===== src/rtl/losowanie_multi.sv =====
// losowanie_multi -- button-driven draw of DRAWS distinct outcomes out of RANGE.
//
// A free-running counter cycles 0..RANGE-1. A button press latches the counter
// as a candidate. The candidate is then probed against a mask of outcomes
// already drawn this round, one slot per cycle, until a free slot is found.
// The free slot is marked used and reported 1-based on result.
//
// Ports
//   clock          sole clock, rising edge
//   reset_         asynchronous, active-high reset
//   press_         raw button level, synchronous to clock
//   rearm_         single-cycle request to start a new round
//   result         last drawn outcome, 1..RANGE (0 after reset)
//   result_valid_  one-cycle pulse, one cycle after result updates
//   draw_count     draws completed in the current round
//   busy_          high while searching for a free slot
//   done_          high once DRAWS outcomes have been drawn
//
// state  | meaning
// IDLE   | waiting for a press
// SEARCH | probing candidate slots, one per cycle
// DONE   | round complete, presses ignored until rearm_
module losowanie_multi #(
    parameter int WIDTH = 3,
    parameter int RANGE = 6,
    parameter int DRAWS = 3
) (
    input  logic                         clock,
    input  logic                         reset_,
    input  logic                         press_,
    input  logic                         rearm_,
    output logic [WIDTH-1:0]             result,
    output logic                         result_valid_,
    output logic [$clog2(DRAWS+1)-1:0]   draw_count,
    output logic                         busy_,
    output logic                         done_
);

    localparam int CW = $clog2(DRAWS + 1);
    localparam logic [WIDTH-1:0] LAST    = WIDTH'(RANGE - 1);
    localparam logic [CW-1:0]    DRAWS_C = CW'(DRAWS);

    typedef enum logic [1:0] {
        S_IDLE   = 2'd0,
        S_SEARCH = 2'd1,
        S_DONE   = 2'd2
    } state_t;

    state_t state, state_next;

    logic [WIDTH-1:0] counter;
    logic [WIDTH-1:0] cand;
    logic [RANGE-1:0] used;
    logic [RANGE-1:0] cand_onehot;
    logic             cand_used;
    logic             press_prev;
    logic             press_edge;
    logic             hit_q;
    logic [CW-1:0]    count_inc;
    logic             busy_next;
    logic             done_next;

    assign press_edge = press_ & ~press_prev;
    assign count_inc  = draw_count + 1'b1;

    // Decode the candidate against the used mask without indexing by a
    // value that may be wider than the mask needs.
    always_comb begin
        cand_onehot = '0;
        cand_used   = 1'b0;
        for (int i = 0; i < RANGE; i++) begin
            if (cand == WIDTH'(i)) begin
                cand_onehot[i] = 1'b1;
                cand_used      = used[i];
            end
        end
    end

    always_ff @(posedge clock or posedge reset_) begin
        if (reset_) begin
            counter    <= '0;
            press_prev <= 1'b1;
        end else begin
            counter    <= (counter == LAST) ? '0 : counter + 1'b1;
            press_prev <= press_;
        end
    end

    // State register
    always_ff @(posedge clock or posedge reset_) begin
        if (reset_) state <= S_IDLE;
        else        state <= state_next;
    end

    // Next-state logic; rearm_ overrides everything, including a coincident press.
    always_comb begin
        state_next = state;
        if (rearm_) begin
            state_next = S_IDLE;
        end else begin
            case (state)
                S_IDLE:   if (press_edge) state_next = S_SEARCH;
                S_SEARCH: if (!cand_used)
                              state_next = (count_inc == DRAWS_C) ? S_DONE : S_IDLE;
                S_DONE:   state_next = S_DONE;
                default:  state_next = S_IDLE;
            endcase
        end
    end

    // Output decode of the next state, registered below so busy_/done_ come
    // straight from flops.
    always_comb begin
        busy_next = (state_next == S_SEARCH);
        done_next = (state_next == S_DONE);
    end

    always_ff @(posedge clock or posedge reset_) begin
        if (reset_) begin
            cand          <= '0;
            used          <= '0;
            result        <= '0;
            hit_q         <= 1'b0;
            result_valid_ <= 1'b0;
            draw_count    <= '0;
            busy_         <= 1'b0;
            done_         <= 1'b0;
        end else begin
            busy_         <= busy_next;
            done_         <= done_next;
            // The pulse trails the result update by one cycle; a rearm in
            // that gap drops it so an aborted round never reports.
            result_valid_ <= hit_q & ~rearm_;
            hit_q         <= 1'b0;
            if (rearm_) begin
                used       <= '0;
                draw_count <= '0;
            end else begin
                case (state)
                    S_IDLE: begin
                        if (press_edge) cand <= counter;
                    end
                    S_SEARCH: begin
                        if (cand_used) begin
                            cand <= (cand == LAST) ? '0 : cand + 1'b1;
                        end else begin
                            used       <= used | cand_onehot;
                            result     <= cand + 1'b1;
                            draw_count <= count_inc;
                            hit_q      <= 1'b1;
                        end
                    end
                    default: ;
                endcase
            end
        end
    end

`ifndef SYNTHESIS
    always_ff @(posedge clock) begin
        if (result_valid_) $display("wynik %d", result);
    end
`endif

endmodule


===== config.mk =====
export PLATFORM = asap7
export DESIGN_NAME = losowanie_multi
export DESIGN_NICKNAME = d
export VERILOG_FILES = /design/src/rtl/losowanie_multi.sv
export SDC_FILE = /design/constraint.sdc
export NUM_CORES = 1
export LEC_CHECK = 0
export BUFFER_PORTS_ARGS = -buffer_cell BUFx4_ASAP7_75t_R
export CORE_UTILIZATION = 45
export CORNER = BC
export DETAILED_ROUTE_END_ITERATION = 10
export PLACE_DENSITY = 0.65
export SYNTH_ARGS = -nofsm -noshare
export SYNTH_HDL_FRONTEND = slang
export SYNTH_SLANG_ARGS = --single-unit

===== constraint.sdc =====
# times in ps, capacitances in fF
create_clock -name clock -period 200 [get_ports clock]
set_clock_uncertainty 5 [all_clocks]
set_input_delay 40 -clock clock [delete_from_list [all_inputs] [get_ports clock]]
set_output_delay 40 -clock clock [all_outputs]
set_load 0.5 [all_outputs]

==> summary.md <==
| Metric | Value |
|---|---|
| Synthesized area per cell | `0.150 um^2` |
| CP max-delay cell | `DFFASRHQNx1` |
| Clk sinks | `22` |
| Via count | `1,125` |
| R2R setup slack | `-7 ps` |
| Worst setup SP type | `register` |
| Unrepaired setup endpoints after global routing | `true` |
| Root Driver | `BUFx2` |
| Setup Viol. Count Final | `16` |
| Die Y | `8.00 um` |
| Post-layout util | `62.1%` |
| Hold Path Depth | `2` |
| DRC | `0` |
| Cell with the most instances after synthesis | `DFFASRHQNx1` |
| Worst R2R Start | `cand[1]` |
| Worst Tran Pin Value | `80.3 ps` |
| Worst-skew pair later-pin latency | `35 ps` |
| Gr ovfl total | `0` |
| Synth Flop Type | `DFFASRHQNx1` |
| WL final | `276 um` |
| Synth area leader | `DFFASRHQNx1` |
| Crit path required time | `218 ps` |
| All-layer global routing usage | `5.65%` |
| DRT Pass-1 Iters | `2` |
| TritonCTS Buffers | `3` |
| Max stage delay on crit path | `50 ps` |
| Core area | `33.7 um^2` |
| Routed WL per cell | `1.41 um` |
| Share of the synthesized area in the top cell type | `51.5%` |
| Die outline width | `8.00 um` |
| Via/cell ratio | `5.74` |
| FFs w/ async S/R, synth | `100%` |
| Hold WC Path Type | `in2reg` |
| Area contributors post-synth | `DFFASRHQNx1, INVx1, OR3x1` |
| Hold Path Origin | `press_` |
| DIE AREA | `64.0 um^2` |
| Port Buffers | `11` |
| Psw | `170 uW` |
| Register area share after synthesis | `51.5%` |
| Mapped cell area | `16.2 um^2` |
| Critical path class | `reg2reg` |
| Fin crit share | `103%` |
| Violated checks | `setup timing` |
| Cell variety after synth | `28` |
| Slew HR | `74.9%` |
| Crit path top cell by count | `BUFx6f` |
| Cell count after synthesis | `108` |
| Post-synth top cells | `DFFASRHQNx1, INVx1, OR3x1` |
| Logic gate share of total power | `46.1%` |
| Worst Hold End | `press_prev` |
| Register share of total power | `35.2%` |
| Detail Route Antenna Nets | `0` |
| Initial DRC count | `21` |
| Number of synthesized register bits | `22` |
| Power density over cell area | `23,600 nW/um^2` |
| Area growth syn-to-layout | `29.2%` |
| Max Fanout on Critical Path | `7` |
| Status | `complete, but fails checks` |
| Pin count of the biggest net entering global routing | `14` |
| Peak supply drop | `6.04 mV` |
| Setup TNS | `-53.0 ps` |
| Rows | `21` |
| Placed wire-length estimate | `210 um` |
| Reg2Reg Depth | `7` |
| Delay-heaviest family, CP | `simple AND/OR/NAND/NOR gates` |
| Clock share of power | `18.7%` |
| YS warnings | `1` |
| I/O pin total | `12` |
| # diodes | `0` |
| Global-route wire length before repair | `483 um` |
| Final WS setup | `-6.61 ps` |
| Vias in the first global route | `1,098` |
| CP Cell Sequence | `BUFx6f > AND2x2 > AND3x1 > OR5x2 > BUFx6f > NOR2x2 > AO33x2` |
| Worst-path clk slew | `25 ps` |
| Starting density of the core | `48.1%` |
| Critical Path AT | `225 ps` |
| Max cap viols | `0` |
| Internal Dissipation | `324 uW` |
| Min Tclk post-route | `207 ps` |
| Net Sw Frac | `34.5%` |
| TritonCTS clock tree | `done` |
| Final Hold Violating Endpoints | `0` |
| Crit path buffers/inverters | `2` |
| P_leak | `0.0103 uW` |
| Setup crit end kind | `register` |
| Htree depth | `1` |
| Nets | `159` |
| Ratio of cells with drive above 1 in the final layout | `32.5%` |
| Max Transition Viols Final | `0` |
| Achievable frequency | `4840 MHz` |
| Maximum root-to-sink buffer count | `2` |
| Final GP Congestion | `0.494` |
| Reg-to-reg endpoint | `done_` |
## power by group through the flow
| stage | Combinational [uW] | Sequential [uW] | Clock [uW] |
|---|---|---|---|
| final | 228 | 174 | 92.3 |
| after CTS | 227 | 174 | 94.4 |
| after global placement | 216 | 178 | 0 |
| after detailed placement | 218 | 178 | 0 |
| after floorplan | 161 | 173 | 0 |
| after global routing | 238 | 176 | 98.7 |
## repair_timing
item / CTS / global route
pin swaps: 4 / 2
hold buffers: 0 / 1
setup buffers: 1 / 0
resized for setup: 3 / 1
gates cloned: 1 / 0
setup endpoints to repair: 16 / 16
endpoints found under the hold margin: 0 / 1
## sequential cells by signal, summed over array words and instances, names as in the netlist
name	count
counter	3
result_valid_	1
state	1
done_	1
hit_q	1
result	3
press_prev	1
draw_count	2
cand	3
used	6
## cell type report
| type | count | area, um^2 |
|---|---|---|
| Fill cell | 189 | 12.8 |
| Sequential cell | 22 | 8.34 |
| Multi-Input combinational cell | 59 | 6.49 |
| Timing Repair Buffer | 26 | 2.60 |
| Tap cell | 42 | 1.22 |
| Tie cell | 22 | 0.962 |
| Inverter | 21 | 0.919 |
| Clock buffer | 4 | 0.394 |
## worst reg2reg max path: stages, from the launching register on
cell and delay, ps:
DFFASRHQNx1 50, BUFx6f 19, AND2x2 16, AND3x1 13
OR5x2 41, BUFx6f 19, NOR2x2 11, AO33x2 22
## logic make-up after synthesis
logic type / count (synthesis) / share of synthesized area (%)
flip-flops: 22 / 51.5
XOR/XNOR: 1 / 0.990
buffers and inverters: 27 / 9.81
AO/OA/AOI/OAI: 23 / 16.7
AND/OR/NAND/NOR: 34 / 20.8
other: 1 / 0.270
## through the flow
stage | total power [uW] | area, um^2 | instances | setup WS (ps) | hold WS, ps
after floorplan | 334 | 17.2 | 129 | -11.3 | 25.0
after global routing | 513 | 20.9 | 196 | -11.3 | 11.1
final | 494 | 20.9 | 196 | -6.61 | 13.5
after detailed placement | 396 | 20.1 | 189 | -6.40 | 32.1
after global placement | 394 | 20.1 | 189 | -5.33 | 31.7
after CTS | 496 | 20.8 | 195 | -5.71 | 1.26
## per-layer routing
layer / vias up / GRT usage [%] / wire, um / part of all wire, %
M2: 632 / 12.3 / 107 / 39
M4: 10 / 1.45 / 16 / 5.8
M6: 0 / 0 / 0 / 0
M5: 0 / 1.97 / 7 / 2.5
M3: 49 / 11.8 / 145 / 53
M7: - / 0 / 0 / 0
M1: 434 / - / - / -
## cell usage in the layout, fill, tap and decap left out
cell type	synthesis	final
AO33x2	1	1
INVx1	21	21
NOR2x2	1	2
OR2x2	2	2
OA211x2	1	1
BUFx3	1	11
NAND2x1	4	3
OAI21x1	1	1
AND2x4	0	1
BUFx6f	3	3
OR3x1	7	7
AO21x1	4	4
AND2x2	5	4
NAND2x2	0	1
OAI22x1	4	4
OR5x2	1	1
DFFASRHQNx1	22	22
AO32x1	4	4
AND4x1	2	2
BUFx2	2	4
AOI211x1	1	1
AND3x1	6	6
NOR2x1	2	2
NAND3x2	1	1
BUFx4	0	11
AND5x1	1	1
OA21x2	5	5
XNOR2x2	1	1
TIEHIx1	1	22
OR4x1	2	2
BUFx8	0	1
AOI21x1	2	2
## how the worst max path moves through the flow
stage | from | endpoint | slack, ps | depth (start not counted)
floorplan | cand[1] | used[0] | -11 | 7
global placement | cand[1] | used[0] | -5 | 7
detailed placement | cand[1] | used[0] | -6 | 7
CTS | cand[1] | done_ | -6 | 7
global route | cand[1] | done_ | -11 | 7
finish | cand[1] | done_ | -7 | 7
Note: power is estimated with default switching activity, not from simulation.
